Note: the PDK is modified. The flow below ran on IHP SG13G2 with a modified .lib file, in which the cells' delays, pin capacitances and power were randomly rescaled. The results are therefore not those of the original IHP SG13G2. The other PDK files (.lef, .gds, wire RC) are unchanged.

**config.mk**
```make
export PLATFORM = ihp-sg13g2
export DESIGN_NAME = uart_debug_ctrl
export DESIGN_NICKNAME = d
export VERILOG_FILES = /design/src/rtl/uart_debug_ctrl.sv
export SDC_FILE = /design/constraint.sdc
export NUM_CORES = 1
export LEC_CHECK = 0
export ABC_AREA = 1
export BUFFER_PORTS_ARGS = -buffer_cell sg13g2_buf_2
export CORE_AREA = 20 20 231 234
export DETAILED_ROUTE_END_ITERATION = 7
export DIE_AREA = 0 0 251 254
export LIB_FILES = /design/modified/sg13g2_stdcell_typ_1p20V_25C.lib
export MAX_ROUTING_LAYER = Metal4
export PLACE_DENSITY = 0.6
export SLEW_MARGIN = 20
export SYNTH_ARGS = -nofsm -noshare
export SYNTH_HDL_FRONTEND = slang
export SYNTH_SLANG_ARGS = --single-unit
```
**constraint.sdc**
```tcl
create_clock -name clk -period 3.8 [get_ports clk]
set_input_delay 0.19 -clock clk [delete_from_list [all_inputs] [get_ports clk]]
set_output_delay 0.19 -clock clk [all_outputs]
set_load 0.005 [all_outputs]
```
**src/rtl/uart_debug_ctrl.sv**
```systemverilog
// Host command sequencer between the UART word interfaces and the MIPS pipeline: program load, run, step, dump.
// Optional byte/word watchdog is enabled with the DBG_TIMEOUT_EN macro.
module uart_debug_ctrl #(
  parameter int unsigned ADDR_W         = 10,
  parameter int unsigned DUMP_WORDS     = 40,
  parameter int unsigned TIMEOUT_CYCLES = 1000000
) (
  input  logic              clk,
  input  logic              reset,
  input  logic              rx_done,
  input  logic [7:0]        rx_data,
  input  logic              mips_halt,
  input  logic [31:0]       dbg_data,
  input  logic              tx_word_done,
  output logic              mips_enable,
  output logic              prog_we,
  output logic [ADDR_W-1:0] prog_addr,
  output logic [31:0]       prog_data,
  output logic [7:0]        dbg_sel,
  output logic [31:0]       tx_word,
  output logic              tx_start,
  output logic [31:0]       cycle_count,
  output logic              busy,
  output logic              err
);

  localparam logic [7:0] CMD_LOAD = 8'h4C;
  localparam logic [7:0] CMD_RUN  = 8'h52;
  localparam logic [7:0] CMD_STEP = 8'h53;
  localparam logic [7:0] CMD_DUMP = 8'h44;
  localparam logic [7:0] LAST_IDX = 8'(DUMP_WORDS - 1);

  typedef enum logic [2:0] {
    IDLE, LOAD_CNT, LOAD_DATA, RUN, STEP, DUMP_SEL, DUMP_SEND, DUMP_WAIT
  } state_t;

  state_t      state;
  logic [1:0]  byte_cnt;
  logic [31:0] shift_q;
  logic [31:0] words_left;
  logic [31:0] next_word;

  assign next_word   = {shift_q[23:0], rx_data};
  assign busy        = (state != IDLE);
  // Halt gates the enable in the same cycle it is seen
  assign mips_enable = (state == STEP) || ((state == RUN) && !mips_halt);

`ifdef DBG_TIMEOUT_EN
  localparam logic [31:0] TMO_LAST = 32'(TIMEOUT_CYCLES - 1);
  logic [31:0] tmo_cnt;
  logic        err_q;
  logic        tmo_watch;
  logic        tmo_restart;
  logic        cmd_valid;

  assign tmo_watch   = (state == LOAD_CNT) || (state == LOAD_DATA) || (state == DUMP_WAIT);
  assign tmo_restart = (state == DUMP_WAIT) ? tx_word_done : rx_done;
  assign cmd_valid   = (rx_data == CMD_LOAD) || (rx_data == CMD_RUN) ||
                       (rx_data == CMD_STEP) || (rx_data == CMD_DUMP);
  assign err         = err_q;
`else
  assign err = 1'b0;
`endif

  always_ff @(posedge clk) begin
    if (!reset) begin
      state       <= IDLE;
      byte_cnt    <= 2'd0;
      shift_q     <= 32'd0;
      words_left  <= 32'd0;
      prog_we     <= 1'b0;
      prog_addr   <= '0;
      prog_data   <= 32'd0;
      dbg_sel     <= 8'd0;
      tx_word     <= 32'd0;
      tx_start    <= 1'b0;
      cycle_count <= 32'd0;
`ifdef DBG_TIMEOUT_EN
      tmo_cnt     <= 32'd0;
      err_q       <= 1'b0;
`endif
    end else begin
      prog_we  <= 1'b0;
      tx_start <= 1'b0;
      // Address advances on the cycle after each write pulse
      if (prog_we) prog_addr <= prog_addr + ADDR_W'(1);

      case (state)
        IDLE: begin
          if (rx_done) begin
            case (rx_data)
              CMD_LOAD: begin state <= LOAD_CNT; byte_cnt <= 2'd0; end
              CMD_RUN:  begin state <= RUN;  cycle_count <= 32'd0; end
              CMD_STEP: begin state <= STEP; cycle_count <= 32'd0; end
              CMD_DUMP: begin state <= DUMP_SEL; dbg_sel <= 8'd0; end
              default:  ;
            endcase
          end
        end
        LOAD_CNT: begin
          if (rx_done) begin
            shift_q  <= next_word;
            byte_cnt <= byte_cnt + 2'd1;
            if (byte_cnt == 2'd3) begin
              words_left <= next_word;
              prog_addr  <= '0;
              state      <= (next_word == 32'd0) ? IDLE : LOAD_DATA;
            end
          end
        end
        LOAD_DATA: begin
          if (rx_done) begin
            shift_q  <= next_word;
            byte_cnt <= byte_cnt + 2'd1;
            if (byte_cnt == 2'd3) begin
              prog_data  <= next_word;
              prog_we    <= 1'b1;
              words_left <= words_left - 32'd1;
              if (words_left == 32'd1) state <= IDLE;
            end
          end
        end
        RUN: begin
          if (mips_halt) begin
            state   <= DUMP_SEL;
            dbg_sel <= 8'd0;
          end else if (cycle_count != 32'hFFFF_FFFF) begin
            cycle_count <= cycle_count + 32'd1;
          end
        end
        STEP: begin
          cycle_count <= 32'd1;
          dbg_sel     <= 8'd0;
          state       <= DUMP_SEL;
        end
        DUMP_SEL: state <= DUMP_SEND;
        DUMP_SEND: begin
          tx_word  <= (dbg_sel == 8'd0) ? cycle_count : dbg_data;
          tx_start <= 1'b1;
          state    <= DUMP_WAIT;
        end
        DUMP_WAIT: begin
          if (tx_word_done) begin
            dbg_sel <= dbg_sel + 8'd1;
            state   <= (dbg_sel == LAST_IDX) ? IDLE : DUMP_SEL;
          end
        end
        default: state <= IDLE;
      endcase

`ifdef DBG_TIMEOUT_EN
      // Watchdog: abandon the transfer when the host or transmitter stalls
      if (!tmo_watch || tmo_restart) begin
        tmo_cnt <= 32'd0;
      end else if (tmo_cnt == TMO_LAST) begin
        tmo_cnt <= 32'd0;
        err_q   <= 1'b1;
        state   <= IDLE;
      end else begin
        tmo_cnt <= tmo_cnt + 32'd1;
      end
      if ((state == IDLE) && rx_done && cmd_valid) err_q <= 1'b0;
`endif
    end
  end

endmodule

```
**ihp-sg13g2_excerpts/config.mk**
```make
# Excerpt of ihp-sg13g2/config.mk
# A value set with ?= is a default, which the design's own settings replace.
export DONT_USE_CELLS += \
sg13g2_lgcp_1 \
sg13g2_sighold \
sg13g2_slgcp_1 \
sg13g2_dfrbp_2
export IO_PLACER_V ?= Metal2
export IO_PLACER_H ?= Metal3
export CORE_MARGIN ?= 17.5
export PLACE_DENSITY ?= 0.65
export MIN_ROUTING_LAYER    ?= Metal2
export MAX_ROUTING_LAYER    ?= Metal5
```
**ihp-sg13g2_excerpts/tech.lef**
```lef
# Excerpt of ihp-sg13g2/lef/sg13g2_tech.lef
LAYER Metal1
  TYPE ROUTING ;
  DIRECTION HORIZONTAL ;
  PITCH 0.42 ;
  WIDTH 0.16 ;
END Metal1
LAYER Metal2
  TYPE ROUTING ;
  DIRECTION VERTICAL ;
  PITCH 0.48 ;
  WIDTH 0.20 ;
END Metal2
LAYER Metal3
  TYPE ROUTING ;
  DIRECTION HORIZONTAL ;
  PITCH 0.42 ;
  WIDTH 0.20 ;
END Metal3
LAYER Metal4
  TYPE ROUTING ;
  DIRECTION VERTICAL ;
  PITCH 0.48 ;
  WIDTH 0.20 ;
END Metal4
LAYER Metal5
  TYPE ROUTING ;
  DIRECTION HORIZONTAL ;
  PITCH 0.42 ;
  WIDTH 0.20 ;
END Metal5
# Excerpt of ihp-sg13g2/lef/sg13g2_stdcell.lef
SITE CoreSite
  CLASS CORE ;
  SIZE 0.48 BY 3.78 ;
END CoreSite
```
**ihp-sg13g2_excerpts/setRC.tcl**
```tcl
# Excerpt of ihp-sg13g2/setRC.tcl
# kohm/um and pF/um, for estimates until the routed wires are extracted.
set_layer_rc -layer Metal2 -resistance 2.53519E-03 -capacitance 1.69121E-04
set_layer_rc -layer Metal3 -resistance 1.54329E-03 -capacitance 1.82832E-04
set_layer_rc -layer Metal4 -resistance 6.31424E-04 -capacitance 1.66454E-04
set_layer_rc -layer Metal5 -resistance 6.84051E-04 -capacitance 8.57431E-05
set_wire_rc -signal -resistance 2.07259E-03 -capacitance 1.73072E-04
set_wire_rc -clock -resistance 2.48603E-03 -capacitance 1.44812E-04
```
**ihp-sg13g2_excerpts/modified/cells.lib**
```liberty
/* modified .lib (not the original values) */
/* An excerpt, not the whole library; the values are the modified ones that the flow read. It holds,
   for a selection of cell families, the type with the most total area after synthesis (run 1). It
   also covers part of the worst setup path after layout (run 1). Delay tables are given for some
   arcs of that path, cut to the rows and columns near its slews and loads. The other tables are
   samples, cut to their first index points. Everything else is left out. */
/* /design/modified/sg13g2_stdcell_typ_1p20V_25C.lib (modified) */
library (sg13g2_stdcell_typ_1p20V_25C) {
  delay_model : table_lookup;
  capacitive_load_unit (1,pf);
  leakage_power_unit : "1pW";
  time_unit : "1ns";
  voltage_unit : "1V";
  nom_voltage : 1.2;
  power_lut_template (POWER_7x7ds1) {
    variable_1 : input_transition_time;
    variable_2 : total_output_net_capacitance;
  }
  lu_table_template (TIMING_DELAY_7x7ds1) {
    variable_1 : input_net_transition;
    variable_2 : total_output_net_capacitance;
  }
  power_lut_template (passive_POWER_7x1ds1) {
    variable_1 : input_transition_time;
  }
  cell (sg13g2_a21oi_1) {
    area : 9.072;
    cell_leakage_power : 131.649;
    pin (Y) {
      direction : "output";
      function : "!((A1*A2)+B1)";
      max_capacitance : 0.3;
      timing () {
        related_pin : "A1";
        timing_sense : negative_unate;
        timing_type : combinational;
        cell_rise (TIMING_DELAY_7x7ds1) {
          index_1 ("0.0186, 0.0966, 0.174");
          index_2 ("0.001, 0.0234, 0.039");
          values ( \
            "0.0525394, 0.200147, 0.300984", \
            "0.0813655, 0.236501, 0.337813", \
            "0.097145, 0.267066, 0.369667" \
          );
        }
      }
      internal_power () {
        related_pin : "B1";
        rise_power (POWER_7x7ds1) {
          index_1 ("0.0186, 0.0966, 0.174");
          index_2 ("0.001, 0.0234, 0.039");
          values ( \
            "0.00207249, 0.002486, 0.00244785", \
            "0.00201756, 0.00225601, 0.0023004", \
            "0.00215988, 0.00218527, 0.00224026" \
          );
        }
      }
    }
    pin (A1) {
      direction : "input";
      capacitance : 0.00280295;
    }
    pin (A2) {
      direction : "input";
      capacitance : 0.00283603;
    }
    pin (B1) {
      direction : "input";
      capacitance : 0.00267681;
    }
  }
  cell (sg13g2_and3_1) {
    area : 12.7008;
    cell_leakage_power : 192.127;
    pin (X) {
      direction : "output";
      function : "(A*B*C)";
      max_capacitance : 0.3;
      timing () {
        related_pin : "A";
        timing_sense : positive_unate;
        timing_type : combinational;
        cell_rise (TIMING_DELAY_7x7ds1) {
          index_1 ("0.0186, 0.0966");
          index_2 ("0.001, 0.0234, 0.039");
          values ( \
            "0.0701223, 0.129096, 0.163387", \
            "0.094926, 0.154298, 0.188814" \
          );
        }
      }
    }
    pin (A) {
      direction : "input";
      capacitance : 0.00256108;
    }
    pin (B) {
      direction : "input";
      capacitance : 0.00253955;
    }
    pin (C) {
      direction : "input";
      capacitance : 0.0025477;
    }
  }
  cell (sg13g2_buf_1) {
    area : 7.2576;
    cell_leakage_power : 188.642;
    pin (X) {
      direction : "output";
      function : "A";
      max_capacitance : 0.3;
      timing () {
        related_pin : "A";
        timing_sense : positive_unate;
        timing_type : combinational;
        cell_fall (TIMING_DELAY_7x7ds1) {
          index_1 ("0.0186, 0.0966, 0.174, 0.3294");
          index_2 ("0.0234, 0.039, 0.0648");
          values ( \
            "0.106812, 0.141346, 0.198166", \
            "0.140715, 0.175314, 0.23218", \
            "0.161829, 0.196537, 0.253554", \
            "0.192643, 0.227256, 0.284337" \
          );
        }
      }
    }
    pin (A) {
      direction : "input";
      capacitance : 0.00235393;
    }
  }
  cell (sg13g2_dfrbpq_1) {
    area : 48.9888;
    cell_leakage_power : 796.405;
    pin (Q) {
      direction : "output";
      function : "IQ";
      max_capacitance : 0.3;
      timing () {
        related_pin : "CLK";
        timing_sense : non_unate;
        timing_type : rising_edge;
        cell_rise (TIMING_DELAY_7x7ds1) {
          index_1 ("0.0186, 0.0966");
          index_2 ("0.0234, 0.039, 0.0648");
          values ( \
            "0.237065, 0.283413, 0.360314", \
            "0.277881, 0.324353, 0.400871" \
          );
        }
      }
    }
    pin (CLK) {
      direction : "input";
      capacitance : 0.00254811;
      internal_power () {
        rise_power (passive_POWER_7x1ds1) {
          index_1 ("0.0186, 0.0966, 0.174");
          values ( \
            "0.00927931, 0.00895482, 0.008977" \
          );
        }
      }
    }
    pin (D) {
      direction : "input";
      capacitance : 0.00130605;
    }
    pin (RESET_B) {
      direction : "input";
      capacitance : 0.00467973;
    }
    ff (IQ,IQN) {
      clear : "RESET_B'";
      clocked_on : "CLK";
      next_state : "D";
    }
  }
  cell (sg13g2_inv_1) {
    area : 5.4432;
    cell_leakage_power : 58.593;
    pin (Y) {
      direction : "output";
      function : "!(A)";
      max_capacitance : 0.3;
      timing () {
        related_pin : "A";
        timing_sense : negative_unate;
        timing_type : combinational;
        cell_rise (TIMING_DELAY_7x7ds1) {
          index_1 ("0.0186, 0.0966, 0.174");
          index_2 ("0.001, 0.0234");
          values ( \
            "0.0195365, 0.0806521", \
            "0.0378417, 0.12101", \
            "0.0469863, 0.152978" \
          );
        }
      }
      internal_power () {
        related_pin : "A";
        rise_power (POWER_7x7ds1) {
          index_1 ("0.0186, 0.0966, 0.174");
          index_2 ("0.001, 0.0234");
          values ( \
            "0.00119951, 0.0015425", \
            "0.00119916, 0.00135157", \
            "0.00134411, 0.00130757" \
          );
        }
      }
    }
    pin (A) {
      direction : "input";
      capacitance : 0.00272408;
    }
  }
  cell (sg13g2_nand2_1) {
    area : 7.2576;
    cell_leakage_power : 74.746;
    pin (Y) {
      direction : "output";
      function : "!(A*B)";
      max_capacitance : 0.3;
      timing () {
        related_pin : "A";
        timing_sense : negative_unate;
        timing_type : combinational;
        cell_rise (TIMING_DELAY_7x7ds1) {
          index_1 ("0.0186, 0.0966");
          index_2 ("0.001, 0.0234");
          values ( \
            "0.0140852, 0.0538534", \
            "0.0270975, 0.0802981" \
          );
        }
      }
    }
    pin (A) {
      direction : "input";
      capacitance : 0.00372285;
    }
    pin (B) {
      direction : "input";
      capacitance : 0.00384177;
    }
  }
  cell (sg13g2_nand2_2) {
    area : 10.8864;
    pin (Y) {
      direction : "output";
      function : "!(A*B)";
      max_capacitance : 0.6;
      timing () {
        related_pin : "A";
        timing_sense : negative_unate;
        timing_type : combinational;
        cell_rise (TIMING_DELAY_7x7ds1) {
          index_1 ("0.0966, 0.174");
          index_2 ("0.001, 0.0468");
          values ( \
            "0.0241626, 0.0801982", \
            "0.0297128, 0.101037" \
          );
        }
      }
    }
    pin (A) {
      direction : "input";
      capacitance : 0.00721319;
    }
    pin (B) {
      direction : "input";
      capacitance : 0.00736994;
    }
  }
  cell (sg13g2_nand4_1) {
    area : 10.8864;
    pin (Y) {
      direction : "output";
      function : "!(A*B*C*D)";
      max_capacitance : 0.3;
      timing () {
        related_pin : "A";
        timing_sense : negative_unate;
        timing_type : combinational;
        cell_fall (TIMING_DELAY_7x7ds1) {
          index_1 ("0.0186, 0.0966, 0.174, 0.3294");
          index_2 ("0.001, 0.0234");
          values ( \
            "0.0354282, 0.14645", \
            "0.051636, 0.167091", \
            "0.0630559, 0.187702", \
            "0.0794003, 0.224951" \
          );
        }
      }
    }
    pin (A) {
      direction : "input";
      capacitance : 0.00370363;
    }
    pin (B) {
      direction : "input";
      capacitance : 0.00388334;
    }
    pin (C) {
      direction : "input";
      capacitance : 0.0039075;
    }
    pin (D) {
      direction : "input";
      capacitance : 0.00386915;
    }
  }
  cell (sg13g2_nor2_1) {
    area : 7.2576;
    cell_leakage_power : 98.679;
    pin (Y) {
      direction : "output";
      function : "!(A+B)";
      max_capacitance : 0.3;
    }
    pin (A) {
      direction : "input";
      capacitance : 0.00282783;
    }
    pin (B) {
      direction : "input";
      capacitance : 0.00271473;
    }
  }
  cell (sg13g2_nor2_2) {
    area : 10.8864;
    pin (Y) {
      direction : "output";
      function : "!(A+B)";
      max_capacitance : 0.3;
      timing () {
        related_pin : "B";
        timing_sense : negative_unate;
        timing_type : combinational;
        cell_rise (TIMING_DELAY_7x7ds1) {
          index_1 ("0.0186, 0.0966");
          index_2 ("0.001, 0.0234");
          values ( \
            "0.0205002, 0.0655494", \
            "0.034046, 0.0879397" \
          );
        }
      }
    }
    pin (A) {
      direction : "input";
      capacitance : 0.00539709;
    }
    pin (B) {
      direction : "input";
      capacitance : 0.00521202;
    }
  }
  cell (sg13g2_o21ai_1) {
    area : 9.072;
    cell_leakage_power : 258.346;
    pin (Y) {
      direction : "output";
      function : "!((A1+A2)*B1)";
      max_capacitance : 0.3;
      timing () {
        related_pin : "A1";
        timing_sense : negative_unate;
        timing_type : combinational;
        cell_rise (TIMING_DELAY_7x7ds1) {
          index_1 ("0.0186, 0.0966, 0.174");
          index_2 ("0.001, 0.0234, 0.039");
          values ( \
            "0.0474575, 0.158775, 0.234999", \
            "0.0676973, 0.181783, 0.258207", \
            "0.0808576, 0.201473, 0.278177" \
          );
        }
      }
    }
    pin (A1) {
      direction : "input";
      capacitance : 0.00370871;
    }
    pin (A2) {
      direction : "input";
      capacitance : 0.00367466;
    }
    pin (B1) {
      direction : "input";
      capacitance : 0.00353059;
    }
  }
  cell (sg13g2_or2_1) {
    area : 9.072;
    cell_leakage_power : 235.535;
    pin (X) {
      direction : "output";
      function : "(A+B)";
      max_capacitance : 0.3;
      timing () {
        related_pin : "A";
        timing_sense : positive_unate;
        timing_type : combinational;
        cell_rise (TIMING_DELAY_7x7ds1) {
          index_1 ("0.0186, 0.0966");
          index_2 ("0.001, 0.0234, 0.039");
          values ( \
            "0.0535484, 0.116224, 0.157485", \
            "0.0888539, 0.152027, 0.193338" \
          );
        }
      }
    }
    pin (A) {
      direction : "input";
      capacitance : 0.00246875;
    }
    pin (B) {
      direction : "input";
      capacitance : 0.00229712;
    }
  }
  cell (sg13g2_tiehi) {
    area : 7.2576;
    cell_leakage_power : 56.3241;
    pin (L_HI) {
      direction : "output";
      function : "1";
    }
  }
  cell (sg13g2_xor2_1) {
    area : 14.5152;
    cell_leakage_power : 231.021;
    pin (X) {
      direction : "output";
      function : "(A^B)";
      max_capacitance : 0.3;
      timing () {
        related_pin : "A";
        timing_sense : non_unate;
        timing_type : combinational;
        cell_rise (TIMING_DELAY_7x7ds1) {
          index_1 ("0.0186, 0.0966");
          index_2 ("0.001, 0.0234");
          values ( \
            "0.0657733, 0.213547", \
            "0.0978204, 0.250619" \
          );
        }
      }
    }
    pin (A) {
      direction : "input";
      capacitance : 0.0064347;
    }
    pin (B) {
      direction : "input";
      capacitance : 0.00575188;
    }
  }
}
```
# results with the modified .lib
The excerpt's cells in the synthesized netlist (run 1) --
Instances and area:
- dfrbpq_1 | number 177, total area 8671.0 um^2
- a21oi_1 | number 129, total area 1170.3 um^2
- inv_1 | number 177, total area 963.4 um^2
- nand2_1 | number 125, total area 907.2 um^2
- o21ai_1 | number 92, total area 834.6 um^2
- nor2_1 | number 108, total area 783.8 um^2
- nor2_2 | number 52, total area 566.1 um^2
- nand2_2 | number 48, total area 522.5 um^2
- buf_1 | number 65, total area 471.7 um^2
- nand4_1 | number 12, total area 130.6 um^2
- xor2_1 | number 1, total area 14.5 um^2
- and3_1 | number 1, total area 12.7 um^2
- or2_1 | number 1, total area 9.1 um^2
- tiehi | number 1, total area 7.3 um^2
- other types (18) | number 221, total area 2555.7 um^2
- all cells | number 1210, total area 17620.7 um^2

Worst setup path after layout (run 1), arc by arc --
Extracted parasitics: loads include the wires, and delays are computed at the effective capacitance, not at the whole load.
Start of the path: path type reg2reg, launch clock arrival 0.3691 ns
Arc by arc:
- dfrbpq_1 | arc CLK to Q, edge in and out rise to rise, wire delay to the input 0.0000 ns, input transition 0.0279 ns, load 0.0249 pF, cell delay 0.2461 ns, output arrival 0.6152 ns
- nand2_2 | arc B to Y, edge in and out rise to fall, wire delay to the input 0.0003 ns, input transition 0.1143 ns, load 0.0226 pF, cell delay 0.0714 ns, output arrival 0.6869 ns
- nor3_2 | arc C to Y, edge in and out fall to rise, wire delay to the input 0.0003 ns, input transition 0.0541 ns, load 0.0116 pF, cell delay 0.0694 ns, output arrival 0.7567 ns
- nand4_1 | arc A to Y, edge in and out rise to fall, wire delay to the input 0.0002 ns, input transition 0.0714 ns, load 0.0204 pF, cell delay 0.1452 ns, output arrival 0.9020 ns
- nor3_2 | arc C to Y, edge in and out fall to rise, wire delay to the input 0.0002 ns, input transition 0.1568 ns, load 0.0093 pF, cell delay 0.0802 ns, output arrival 0.9824 ns
- nand4_1 | arc A to Y, edge in and out rise to fall, wire delay to the input 0.0001 ns, input transition 0.0727 ns, load 0.0213 pF, cell delay 0.1498 ns, output arrival 1.1324 ns
- nor3_2 | arc C to Y, edge in and out fall to rise, wire delay to the input 0.0003 ns, input transition 0.1627 ns, load 0.0084 pF, cell delay 0.0781 ns, output arrival 1.2107 ns
- nand4_1 | arc A to Y, edge in and out rise to fall, wire delay to the input 0.0000 ns, input transition 0.0701 ns, load 0.0198 pF, cell delay 0.1418 ns, output arrival 1.3526 ns
- nor3_2 | arc C to Y, edge in and out fall to rise, wire delay to the input 0.0002 ns, input transition 0.1550 ns, load 0.0080 pF, cell delay 0.0756 ns, output arrival 1.4284 ns
- nand4_1 | arc A to Y, edge in and out rise to fall, wire delay to the input 0.0000 ns, input transition 0.0679 ns, load 0.0185 pF, cell delay 0.1344 ns, output arrival 1.5629 ns
- nor3_2 | arc C to Y, edge in and out fall to rise, wire delay to the input 0.0002 ns, input transition 0.1458 ns, load 0.0182 pF, cell delay 0.1073 ns, output arrival 1.6704 ns
- nand4_1 | arc A to Y, edge in and out rise to fall, wire delay to the input 0.0002 ns, input transition 0.1036 ns, load 0.0199 pF, cell delay 0.1509 ns, output arrival 1.8214 ns
- nor3_2 | arc C to Y, edge in and out fall to rise, wire delay to the input 0.0002 ns, input transition 0.1579 ns, load 0.0137 pF, cell delay 0.0946 ns, output arrival 1.9162 ns
- nand4_1 | arc A to Y, edge in and out rise to fall, wire delay to the input 0.0002 ns, input transition 0.0880 ns, load 0.0052 pF, cell delay 0.0713 ns, output arrival 1.9878 ns
- nand2_1 | arc A to Y, edge in and out fall to rise, wire delay to the input 0.0000 ns, input transition 0.0641 ns, load 0.0077 pF, cell delay 0.0358 ns, output arrival 2.0236 ns
- nand2_2 | arc A to Y, edge in and out rise to fall, wire delay to the input 0.0000 ns, input transition 0.0296 ns, load 0.0276 pF, cell delay 0.0562 ns, output arrival 2.0799 ns
- buf_1 | arc A to X, edge in and out fall to fall, wire delay to the input 0.0002 ns, input transition 0.0580 ns, load 0.0344 pF, cell delay 0.1480 ns, output arrival 2.2281 ns
- buf_1 | arc A to X, edge in and out fall to fall, wire delay to the input 0.0005 ns, input transition 0.1108 ns, load 0.0379 pF, cell delay 0.1764 ns, output arrival 2.4050 ns
- buf_1 | arc A to X, edge in and out fall to fall, wire delay to the input 0.0004 ns, input transition 0.1218 ns, load 0.0538 pF, cell delay 0.2146 ns, output arrival 2.6200 ns
- nand2_2 | arc A to Y, edge in and out fall to rise, wire delay to the input 0.0002 ns, input transition 0.1692 ns, load 0.0093 pF, cell delay 0.0421 ns, output arrival 2.6624 ns
- nand2_2 | arc A to Y, edge in and out rise to fall, wire delay to the input 0.0001 ns, input transition 0.0335 ns, load 0.0064 pF, cell delay 0.0274 ns, output arrival 2.6899 ns
- nor2_2 | arc B to Y, edge in and out fall to rise, wire delay to the input 0.0001 ns, input transition 0.0308 ns, load 0.0017 pF, cell delay 0.0240 ns, output arrival 2.7140 ns
At the end point: data arrival time 2.7140 ns, required time 4.0503 ns, slack 1.3363 ns

# results with the modified .lib
==> results of run 1 <==
-- per-layer routing --
layer,GRT usage,vias up,share of wire
Metal1,-,4837,-
Metal2,0.178,3859,0.52
Metal3,0.131,115,0.47
Metal4,0.000741,0,0.013
Metal5,-,-,0
-- flip-flops by register name, indices dropped and copies added (netlist names) --
signal       count
cycle_count     32
tx_start         1
tx_word         32
byte_cnt         2
prog_data       32
shift_q         24
prog_we          1
prog_addr       10
words_left      32
state            3
dbg_sel          8
-- logic make-up (layout without fill, tap and decap cells) --
| group | Yosys count | count (layout) |
|---|---|---|
| compound gates | 285 | 285 |
| simple gates | 490 | 490 |
| buf+inv | 255 | 531 |
| xor+xnor | 1 | 1 |
| flops | 177 | 177 |
| other cells | 2 | 178 |
-- per-stage QoR --
| stage | utilization | setup WS, ps | cell area, um^2 | cells |
|---|---|---|---|---|
| after global placement | 0.464 | 1420 | 20300 | 1566 |
| final | 0.513 | 1340 | 22500 | 1662 |
| after global routing | 0.513 | 1070 | 22500 | 1662 |
| after floorplan | - | 2030 | 18900 | 1386 |
| after detailed placement | 0.464 | 1350 | 20300 | 1566 |
| after CTS | 0.513 | 1340 | 22500 | 1661 |
-- power by group through the flow --
stage	sequential [mW]	combinational, mW	clock (mW)
finish	2.35	0.605	1.92
detailed placement	2.37	0.584	0
floorplan	2.33	0.463	0
CTS	2.35	0.608	1.96
global route	2.36	0.682	2.04
global placement	2.37	0.577	0
-- worst max path at each step --
stage              startpoint              end  slack (ps)
2_1_floorplan  cycle_count[1]  cycle_count[12]        2030
3_3_place_gp   cycle_count[1]   cycle_count[8]        1420
3_5_place_dp   cycle_count[1]  cycle_count[10]        1350
4_1_cts        cycle_count[1]   cycle_count[8]        1340
5_1_grt        cycle_count[1]   cycle_count[8]        1070
6_report       cycle_count[1]  cycle_count[10]        1340
-- worst register-to-register path: stages (launching register included) --
cell      delay [ps]
dfrbpq_1         250
nand2_2           70
nor3_2            70
nand4_1          150
nor3_2            80
nand4_1          150
nor3_2            80
nand4_1          140
nor3_2            80
nand4_1          130
nor3_2           110
nand4_1          150
nor3_2            90
nand4_1           70
nand2_1           40
nand2_2           60
buf_1            150
buf_1            180
buf_1            220
nand2_2           40
nand2_2           30
nor2_2            20
-- Yosys cell counts (2+ instances only) --
cell      count  area (um^2)
dfrbpq_1    177         8670
inv_1       177          963
a21oi_1     129         1170
nand2_1     125          907
nor2_1      108          784
o21ai_1      92          835
buf_1        65          472
nor2_2       52          566
nand2_2      48          523
nand3_1      48          435
a221oi_1     40          581
nor3_1       31          281
a22oi_1      20          217
nand2b_1     17          154
nor4_1       15          163
nor2b_1      14          127
nand4_1      12          131
nor3_2        6         98.0
nand3b_1      5         63.5
a21o_1        4         50.8
buf_16        4          181
inv_2         4         29.0
nand2b_2      4         58.1
buf_2         3         27.2
buf_8         2         47.2
nor2b_2       2         25.4
-- layout by cell type, fill, tap and decap left out --
cell           Yosys  layout
a21o_1             4       4
a21oi_1          129     129
a221oi_1          40      40
a22oi_1           20      20
and2_1             1       1
and3_1             1       1
buf_1             65      92
buf_16             4      16
buf_2              3     177
buf_8              2      33
dfrbpq_1         177     177
dlygate4sd3_1      0      32
inv_1            177     177
inv_2              4       4
nand2_1          125     125
nand2_2           48      48
nand2b_1          17      17
nand2b_2           4       4
nand3_1           48      48
nand3b_1           5       5
nand4_1           12      12
nor2_1           108     108
nor2_2            52      52
nor2b_1           14      14
nor2b_2            2       2
nor3_1            31      31
nor3_2             6       6
nor4_1            15      15
o21ai_1           92      92
or2_1              1       1
tiehi              1     177
tielo              1       1
xor2_1             1       1
-- area by class of cell --
| class | count | area, um^2 | share of cell area |
|---|---|---|---|
| clock buffer | 64 | 1640 | 0.0730 |
| sequential | 177 | 8670 | 0.386 |
| tie | 178 | 1290 | 0.0575 |
| multi-input combinational | 776 | 7220 | 0.321 |
| inverter | 181 | 992 | 0.0442 |
| timing repair buffer | 286 | 2660 | 0.118 |
-- timing repair --
| item | in CTS | in global routing |
|---|---|---|
| endpoints found under the hold margin | 32 | 1 |
| hold buffers | 31 | 1 |
| setup buffers | 0 | 0 |
==> flow_summary_export.csv, run 1 <==
group,metric,value,unit
drt,vias_per_cell,5.30,
worst_setup_path,cp_num_buf_inv,3,
logic_synthesis,ys_warn_count,1,
min_path,hold_start,"dbg_data[2]",
drt,drc,0,
floorplan,io_pins,164,
worst_setup_path,critPathMaxStageDelay,250,ps
power_and_ir_drop,ir_drop,6.89,mV
logic_synthesis,synth_area,17600,um^2
drt,routedWlPerCell,22.5,um
layout,num_antenna_cells,0,
worst_setup_path,cp_top_family,"simple AND/OR/NAND/NOR gates",
clock_tree,root_buffer,"buf_8",
sta,fin_crit_sh,0.648,
grt,grt_pass1_wl,58000,um
clock_tree,clk_path_buf_depth,3,
clock_tree,cts_tree,"built",
worst_setup_path,worstPathArrival,2710,ps
floorplan,num_rows,55,
clock_tree,cts_max_level,5,
power_and_ir_drop,seq_power_share,0.481,
floorplan,fp.dieH,254,um
sta,drv_fanout,1,
worst_setup_path,start_kind,"flip-flop",
layout,layout.nets,1694,
floorplan,initial_core_util,0.402,
worst_setup_path,critPathKind,"reg -> reg",
sta,hold_violations,0,
grt,overflow,0,
logic_synthesis,synthSimpleGateAreaFrac,0.247,
sta,fmaxAchievable,406,MHz
grt,antenna_found_initial,0,
worst_setup_path,timing.rr.end,"cycle_count[10]",
power_and_ir_drop,p_clk_frac,0.394,
logic_synthesis,ys_seq_elements,177,
grt,grt_pass1_vias,9122,
clock_tree,path_clk_slew,30,ps
power_and_ir_drop,internal_power,3.79,mW
min_path,min_path_cells,3,
drt,wl_metal4,494,um
grt,grt_max_degree,17,
logic_synthesis,synth_compound_area_frac,0.162,
floorplan,die_area,63800,um^2
clock_tree,postCtsResizedCells,0,
drt,postRouteAntennaNets,0,
sta,final.setup.tns,0,ps
layout,area.growth.synth_to_final,27.5,%
logic_synthesis,synth_seq_area_share,0.492,
logic_synthesis,avgSynthCellArea,14.6,um^2
worst_setup_path,r2r_start,"cycle_count[1]",
placed_design,place_congestion,0.680,
power_and_ir_drop,p_switching,1.09,mW
worst_setup_path,critical_path.slowest_cell,"dfrbpq_1",
sta,min_period,2460,ps
layout,fillers,2585,
power_and_ir_drop,power.share.switching,0.223,
placed_design,place_hpwl,29100,um
logic_synthesis,synth_cell_types,32,
layout,drive_gt1_frac,0.206,
worst_setup_path,crit_chain,"nand2_2, nor3_2, nand4_1, nor3_2, nand4_1, nor3_2, nand4_1, nor3_2, nand4_1, nor3_2, nand4_1, nor3_2, nand4_1, nand2_1, nand2_2, buf_1, buf_1, buf_1, nand2_2, nand2_2, nor2_2",
sta,slew_headroom,0.869,
drt,vias,8811,
placed_design,port_buffers,162,
drt,drt_iter0_drc,394,
clock_tree,numCtsBuffers,49,
power_and_ir_drop,total_power,4.88,mW
logic_synthesis,synth-xor-area-share,0.000824,
logic_synthesis,synth_comb_area_leader,"simple AND/OR/NAND/NOR gates",
sta,finClkSkew,10.3,ps
floorplan,die_x,251,um
logic_synthesis,muxShareOfSynthArea,0,
run_status,violations,"fanout limit",
drt,wl_metal3,17500,um
worst_setup_path,path_depth,21,
logic_synthesis,synthCells,1210,
worst_setup_path,r2r_setup_slack,1340,ps
run_status,outcome,"finished with violations",
drt,postRouteWirelength,37300,um
grt,grt_util_all_layers,0.105,
power_and_ir_drop,power_density,217,nW/um^2
min_path,hold_class,"in -> reg",
floorplan,tap_cells,0,
worst_setup_path,r2r_cells,21,
power_and_ir_drop,comb_power_share,0.124,
run,drv_cap,0,
worst_setup_path,worstPathRequired,4050,ps
clock_tree,clkLatencyLatePin,380,ps
sta,setup_viol_count_final,0,
sta,rsz0062_at_grt,"no",
worst_setup_path,cp_max_fo,8,
sta,holdWs,23.0,ps
sta,drv_slew,0,
power_and_ir_drop,p_leak,1550,nW
min_path,hold_path_end,"tx_word[2]",
worst_setup_path,end_kind,"flip-flop",
drt,wl_metal2,19400,um
clock_tree,cts.sinks,177,
floorplan,design.core.area,43800,um^2
sta,max_slew.worst_pin.slew,328,ps
logic_synthesis,ys.flop_type,"dfrbpq_1",
drt,detail_route.first_pass.iterations,4,
Power figures use the tool's default switching activity.
==> inputs of run 2 (changes only) <==
--- a/config.mk
+++ b/config.mk
@@ -5,11 +5,11 @@
 export SDC_FILE = /design/constraint.sdc
 export NUM_CORES = 1
 export LEC_CHECK = 0
-export ABC_AREA = 1
+export ABC_AREA = 0
 export BUFFER_PORTS_ARGS = -buffer_cell sg13g2_buf_2
-export CORE_AREA = 20 20 231 234
+export CORE_AREA = 20 20 233 236
 export DETAILED_ROUTE_END_ITERATION = 7
-export DIE_AREA = 0 0 251 254
+export DIE_AREA = 0 0 253 256
 export LIB_FILES = /design/modified/sg13g2_stdcell_typ_1p20V_25C.lib
 export MAX_ROUTING_LAYER = Metal4
 export PLACE_DENSITY = 0.6
==> constraint.sdc (replaced) <==
create_clock -name clk -period 2.3 [get_ports clk]
set_input_delay 0.115 -clock clk [delete_from_list [all_inputs] [get_ports clk]]
set_output_delay 0.115 -clock clk [all_outputs]
set_load 0.005 [all_outputs]
# results with the modified .lib
==> flow_summary_export.csv, run 2 <==
group,metric,value,unit
run_status,outcome,"finished with violations",
run_status,violations,"fanout limit",
grt,grt_util_all_layers,0.118,
drt,wl_metal3,20600,um
sta,setup_viol_count_final,0,
sta,finClkSkew,6.25,ps
layout,multiInputGateArea,7950,um^2
worst_setup_path,crit_chain,"nand4_1, nor3_2, nand4_1, a21oi_2, buf_1, buf_2, a21o_1, a21o_1",
clock_tree,path_clk_slew,30,ps
clock_tree,root_buffer,"buf_8",
layout,drive_gt1_frac,0.152,
min_path,hold_class,"in -> reg",
drt,drc,0,
power_and_ir_drop,power_density,304,nW/um^2
floorplan,die_area,64800,um^2
clock_tree,cts_max_level,5,
sta,slew_headroom,0.807,
sta,fmaxAchievable,550,MHz
sta,drv_fanout,1,
layout,final_common_cell,"nand2_1",
sta,hold_violations,0,
drt,routedWlPerCell,25.9,um
drt,detail_route.first_pass.iterations,5,
logic_synthesis,ys_seq_elements,177,
worst_setup_path,worstPathRequired,2540,ps
drt,wl_metal4,863,um
worst_setup_path,cp_max_fo,8,
placed_design,dp_cells,1508,
power_and_ir_drop,power.share.switching,0.164,
logic_synthesis,synth_area,17900,um^2
logic_synthesis,synth_largest_area_cell,"dfrbpq_1",
floorplan,tap_cells,0,
logic_synthesis,ys.flop_type,"dfrbpq_1",
worst_setup_path,cp_num_buf_inv,2,
drt,wl_metal2,20500,um
layout,utilization,0.502,
run,drv_cap,0,
clock_tree,cts_tree,"built",
power_and_ir_drop,seq_power_share,0.510,
placed_design,place_hpwl,32200,um
logic_synthesis,synth_area_leaders,"dfrbpq_1 48%, a21oi_1 8.6%, nand2_1 8.3%, o21ai_1 5.3%, nor2_1 4.4%",
logic_synthesis,avgSynthCellArea,15.1,um^2
layout,num_antenna_cells,0,
layout,mostFrequentLayoutCells,"206 x nand2_1, 182 x buf_2, 177 x dfrbpq_1, 177 x tiehi, 170 x a21oi_1",
worst_setup_path,r2r_cells,8,
worst_setup_path,start_kind,"flip-flop",
worst_setup_path,path_depth,8,
worst_setup_path,critPathMaxStageDelay,290,ps
worst_setup_path,critical_path.slowest_cell,"dfrbpq_1",
logic_synthesis,synth_top_cell_area_share,0.483,
power_and_ir_drop,p_leak,1620,nW
grt,grt_pass1_wl,65300,um
logic_synthesis,synth_seq_area_share,0.483,
sta,final.setup.tns,0,ps
logic_synthesis,synth_cell_types,38,
floorplan,num_rows,56,
floorplan,fp.dieH,256,um
sta,fin_ws,482,ps
logic_synthesis,synthCells,1187,
placed_design,place_congestion,0.693,
grt,overflow,0,
sta,max_slew.worst_pin.slew,484,ps
floorplan,initial_core_util,0.399,
clock_tree,numCtsBuffers,49,
layout,regArea,8670,um^2
clock_tree,clk_path_buf_depth,3,
layout,area.growth.synth_to_final,25.9,%
worst_setup_path,worstPathArrival,2060,ps
clock_tree,cts.sinks,177,
logic_synthesis,yosysMostFrequentCell,"nand2_1",
drt,vias,9273,
worst_setup_path,critPathKind,"reg -> reg",
floorplan,die_x,253,um
sta,fin_crit_sh,0.790,
power_and_ir_drop,ir_drop,5.93,mV
layout,layout.nets,1647,
power_and_ir_drop,p_clk_frac,0.464,
sta,rsz0062_at_grt,"no",
placed_design,pre_cts_slack,527,ps
power_and_ir_drop,p_switching,1.13,mW
logic_synthesis,synth_common_cells,"206 x nand2_1, 177 x dfrbpq_1, 170 x a21oi_1",
layout,instances_no_fill,1615,
min_path,min_path_cells,4,
grt,antenna_found_initial,0,
floorplan,design.core.area,45000,um^2
placed_design,port_buffers,162,
drt,drt_iter0_drc,401,
drt,postRouteWirelength,41900,um
floorplan,io_pins,164,
worst_setup_path,cp_top_family,"simple AND/OR/NAND/NOR gates",
power_and_ir_drop,comb_power_share,0.026,
clock_tree,clkLatencyLatePin,380,ps
layout,fillers,2677,
sta,min_period,1820,ps
drt,vias_per_cell,5.74,
drt,postRouteAntennaNets,0,
sta,drv_slew,0,
grt,grt_max_degree,17,
power_and_ir_drop,internal_power,5.74,mW
logic_synthesis,ys_warn_count,1,
grt,grt_pass1_vias,9656,
worst_setup_path,end_kind,"flip-flop",
-- run 2: logic make-up (layout without fill, tap and decap cells) --
| family | after synthesis | after routing | share of synthesized area |
|---|---|---|---|
| AOI/OAI and AO/OA | 321 | 321 | 0.171 |
| xor gates and xnor gates | 11 | 11 | 0.00890 |
| other | 2 | 178 | 0.000809 |
| muxes | 14 | 14 | 0.0142 |
| DFF | 177 | 177 | 0.483 |
| and+or+nand+nor | 522 | 522 | 0.248 |
| buffers and inverters | 140 | 392 | 0.0731 |
-- run 2: final timing paths --
check | startpoint | to | slack (ps)
worst min-delay path | rx_done | byte_cnt[0] | 70
worst max register to register | cycle_count[6] | cycle_count[14] | 480
worst min register to register | words_left[16] | words_left[16] | 280
worst max-delay path | cycle_count[6] | cycle_count[14] | 480
-- run 2: routing by layer --
layer	track usage	up-vias	part of all wire
Metal2	0.195	4254	0.49
Metal3	0.150	152	0.49
Metal1	-	4867	-
Metal5	-	-	0
Metal4	0.000407	0	0.021
-- run 2: through the flow --
stage | instance area, um^2 | total power [mW] | hold slack, ps
finish | 22600 | 6.87 | 67.6
global route | 22600 | 7.08 | 60.5
CTS | 22600 | 6.93 | 53.5
detailed placement | 20200 | 3.67 | 273
global placement | 20200 | 3.67 | 272
floorplan | 19200 | 3.61 | 216
-- run 2: final cells by class --
class / instances / share of cell area
multi-input combinational: 868 / 0.352
sequential: 177 / 0.384
tie: 178 / 0.0572
timing repair buffer: 305 / 0.129
clock buffer: 64 / 0.0726
inverter: 23 / 0.00554
-- run 2: worst reg2reg max path, stage by stage, from the launching register on --
cell and delay (ps):
dfrbpq_1 290, nand4_1 130, nor3_2 170, nand4_1 260, a21oi_2 260, buf_1 190, buf_2 160, a21o_1 110
a21o_1 120
-- run 2: what timing repair did --
action,in CTS,in global routing
hold buffers,43,0
setup buffers,0,0
resized for setup,0,0
endpoints found under the hold margin,61,0
-- run 2: power by group through the flow --
stage | clock, mW | sequential (mW) | combinational (mW)
5_1_grt | 3.38 | 3.50 | 0.201
3_3_place_gp | 0 | 3.54 | 0.130
6_report | 3.19 | 3.51 | 0.180
4_1_cts | 3.25 | 3.50 | 0.176
3_5_place_dp | 0 | 3.54 | 0.131
2_1_floorplan | 0 | 3.53 | 0.0793
==> inputs of run 3 (changes only) <==
==> constraint.sdc (replaced) <==
create_clock -name clk -period 1.7 [get_ports clk]
set_input_delay 0.085 -clock clk [delete_from_list [all_inputs] [get_ports clk]]
set_output_delay 0.085 -clock clk [all_outputs]
set_load 0.005 [all_outputs]
# results with the modified .lib
==> flow_summary_export.csv, run 3 (synthesized netlist as in run 2, its figures left out) <==
group,metric,value,unit
drt,drt_iter0_drc,403,
power_and_ir_drop,total_power,9.29,mW
drt,vias_per_cell,5.72,
floorplan,design.core.area,45000,um^2
drt,detail_route.first_pass.iterations,4,
run_status,violations,"fanout limit",
clock_tree,cts_tree,"built",
floorplan,initial_core_util,0.399,
power_and_ir_drop,power_density,406,nW/um^2
worst_setup_path,cp_max_fo,6,
grt,gr-max-usage-layer,"Metal2",
sta,setup_viol_count_final,0,
drt,routedWlPerCell,25.7,um
grt,antenna_found_initial,0,
floorplan,fp.dieH,256,um
power_and_ir_drop,ir_drop,8.03,mV
worst_setup_path,worstPathArrival,1790,ps
worst_setup_path,crit_chain,"nand4_1, or4_1, nor3_1, nand4_1, a21oi_1, dlygate4sd3_1",
layout,mostFrequentLayoutCells,"206 x nand2_1, 184 x buf_2, 177 x dfrbpq_1, 177 x tiehi, 170 x a21oi_1",
floorplan,tap_cells,0,
layout,drive_gt1_frac,0.156,
sta,finClkSkew,8.53,ps
min_path,hold_class,"reg -> reg",
layout,multiInputGateArea,7950,um^2
grt,grt_max_degree,17,
drt,vias,9379,
power_and_ir_drop,p_clk_frac,0.463,
placed_design,place_hpwl,32500,um
sta,max_slew.worst_pin.slew,496,ps
floorplan,io_pins,164,
drt,postRouteWirelength,42200,um
power_and_ir_drop,internal_power,7.77,mW
worst_setup_path,timing.rr.end,"cycle_count[31]",
layout,instances_no_fill,1639,
min_path,hold_start,"words_left[16]",
sta,slew_headroom,0.802,
sta,final.setup.tns,0,ps
sta,fin_crit_sh,0.908,
power_and_ir_drop,seq_power_share,0.510,
drt,drc,0,
worst_setup_path,end_kind,"flip-flop",
clock_tree,clk_path_buf_depth,3,
layout,fillers,2670,
drt,postRouteAntennaNets,0,
clock_tree,cts.sinks,177,
layout,regArea,8670,um^2
grt,overflow,0,
worst_setup_path,start_kind,"flip-flop",
clock_tree,path_clk_slew,30,ps
min_path,hold_path_end,"words_left[16]",
grt,grt_use_metal2,0.193,
worst_setup_path,critical_path.slowest_cell,"dlygate4sd3_1",
sta,drv_fanout,1,
grt,use_metal4,0.000271,
clock_tree,cts_max_level,5,
min_path,min_path_cells,2,
layout,layout.nets,1671,
placed_design,place_congestion,0.694,
clock_tree,clkLatencyLatePin,380,ps
layout,final_common_cell,"nand2_1",
grt,grt_pass1_vias,9898,
worst_setup_path,cp_common_cell,"nand4_1",
floorplan,die_area,64800,um^2
run,drv_cap,0,
sta,min_period,1540,ps
floorplan,num_rows,56,
clock_tree,numCtsBuffers,49,
worst_setup_path,cp_num_buf_inv,1,
grt,grt_util_metal3,0.153,
worst_setup_path,worstPathRequired,1940,ps
grt,grt_util_all_layers,0.119,
worst_setup_path,cp_top_family,"simple AND/OR/NAND/NOR gates",
placed_design,dp_cells,1529,
power_and_ir_drop,power.share.switching,0.164,
grt,grt_pass1_wl,65500,um
worst_setup_path,critPathMaxStageDelay,370,ps
power_and_ir_drop,p_leak,1620,nW
placed_design,port_buffers,162,
sta,fmaxAchievable,648,MHz
floorplan,die_x,253,um
sta,drv_slew,0,
power_and_ir_drop,p_switching,1.52,mW
clock_tree,root_buffer,"buf_8",
worst_setup_path,r2r_setup_slack,160,ps
run_status,outcome,"finished with violations",
sta,hold_violations,0,
layout,num_antenna_cells,0,
worst_setup_path,critPathKind,"reg -> reg",
layout,area.growth.synth_to_final,27.7,%
power_and_ir_drop,comb_power_share,0.027,
sta,rsz0062_at_grt,"no",
worst_setup_path,r2r_start,"cycle_count[18]",
worst_setup_path,r2r_cells,6,
[run 3: cell count changes in the layout (fill, tap and decap cells not counted)]
cell | previous run | this run
buf_1 | 94 | 106
buf_8 | 33 | 40
buf_2 | 182 | 184
dlygate4sd3_1 | 43 | 45
buf_4 | 1 | 2
[run 3: stage by stage]
stage	setup WS (ps)	instance area [um^2]	util	hold WS (ps)
final	157	22900	0.509	275
after global routing	20.1	22900	0.509	288
after CTS	79.1	22900	0.509	262
after global placement	301	20500	0.456	272
after detailed placement	243	20500	0.456	275
after floorplan	409	19200	-	186
[run 3: per-layer routing]
layer | up-vias | routed length, um
Metal4 | 0 | 767
Metal1 | 4923 | -
Metal2 | 4308 | 20600
Metal5 | - | 0
Metal3 | 148 | 20800
[run 3: how the worst max path moves through the flow]
| stage | depth (start not counted) | slack (ps) | endpoint | start |
|---|---|---|---|---|
| after floorplan | 9 | 410 | cycle_count[10] | cycle_count[13] |
| after global placement | 7 | 300 | cycle_count[21] | cycle_count[19] |
| after detailed placement | 7 | 240 | cycle_count[21] | cycle_count[14] |
| after CTS | 7 | 80 | cycle_count[31] | cycle_count[13] |
| after global routing | 7 | 20 | cycle_count[31] | cycle_count[2] |
| final | 6 | 160 | cycle_count[31] | cycle_count[18] |
[run 3: worst reg2reg max path, stage by stage (launching register included)]
cell           delay, ps
dfrbpq_1             260
nand4_1              130
or4_1                270
nor3_1               180
nand4_1              110
a21oi_1               90
dlygate4sd3_1        370
[run 3: timing repair]
action	CTS	global route
hold endpoints to repair	60	0
hold buffers	45	0
gates resized for setup	0	1
endpoints found under the setup margin	0	1
setup buffers	0	1
[run 3: power groups by stage]
stage / registers (mW) / clock network, mW / logic (mW)
finish: 4.74 / 4.30 / 0.250
global placement: 4.78 / 0 / 0.178
global route: 4.74 / 4.57 / 0.279
detailed placement: 4.78 / 0 / 0.179
floorplan: 4.78 / 0 / 0.107
CTS: 4.74 / 4.38 / 0.242
[run 3: final cells by class]
| cell class | instances | share of cell area |
|---|---|---|
| Multi-Input combinational cell | 868 | 0.347 |
| Clock buffer | 64 | 0.0716 |
| Tie cell | 178 | 0.0564 |
| Inverter | 23 | 0.00547 |
| Timing Repair Buffer | 329 | 0.141 |
| Sequential cell | 177 | 0.379 |
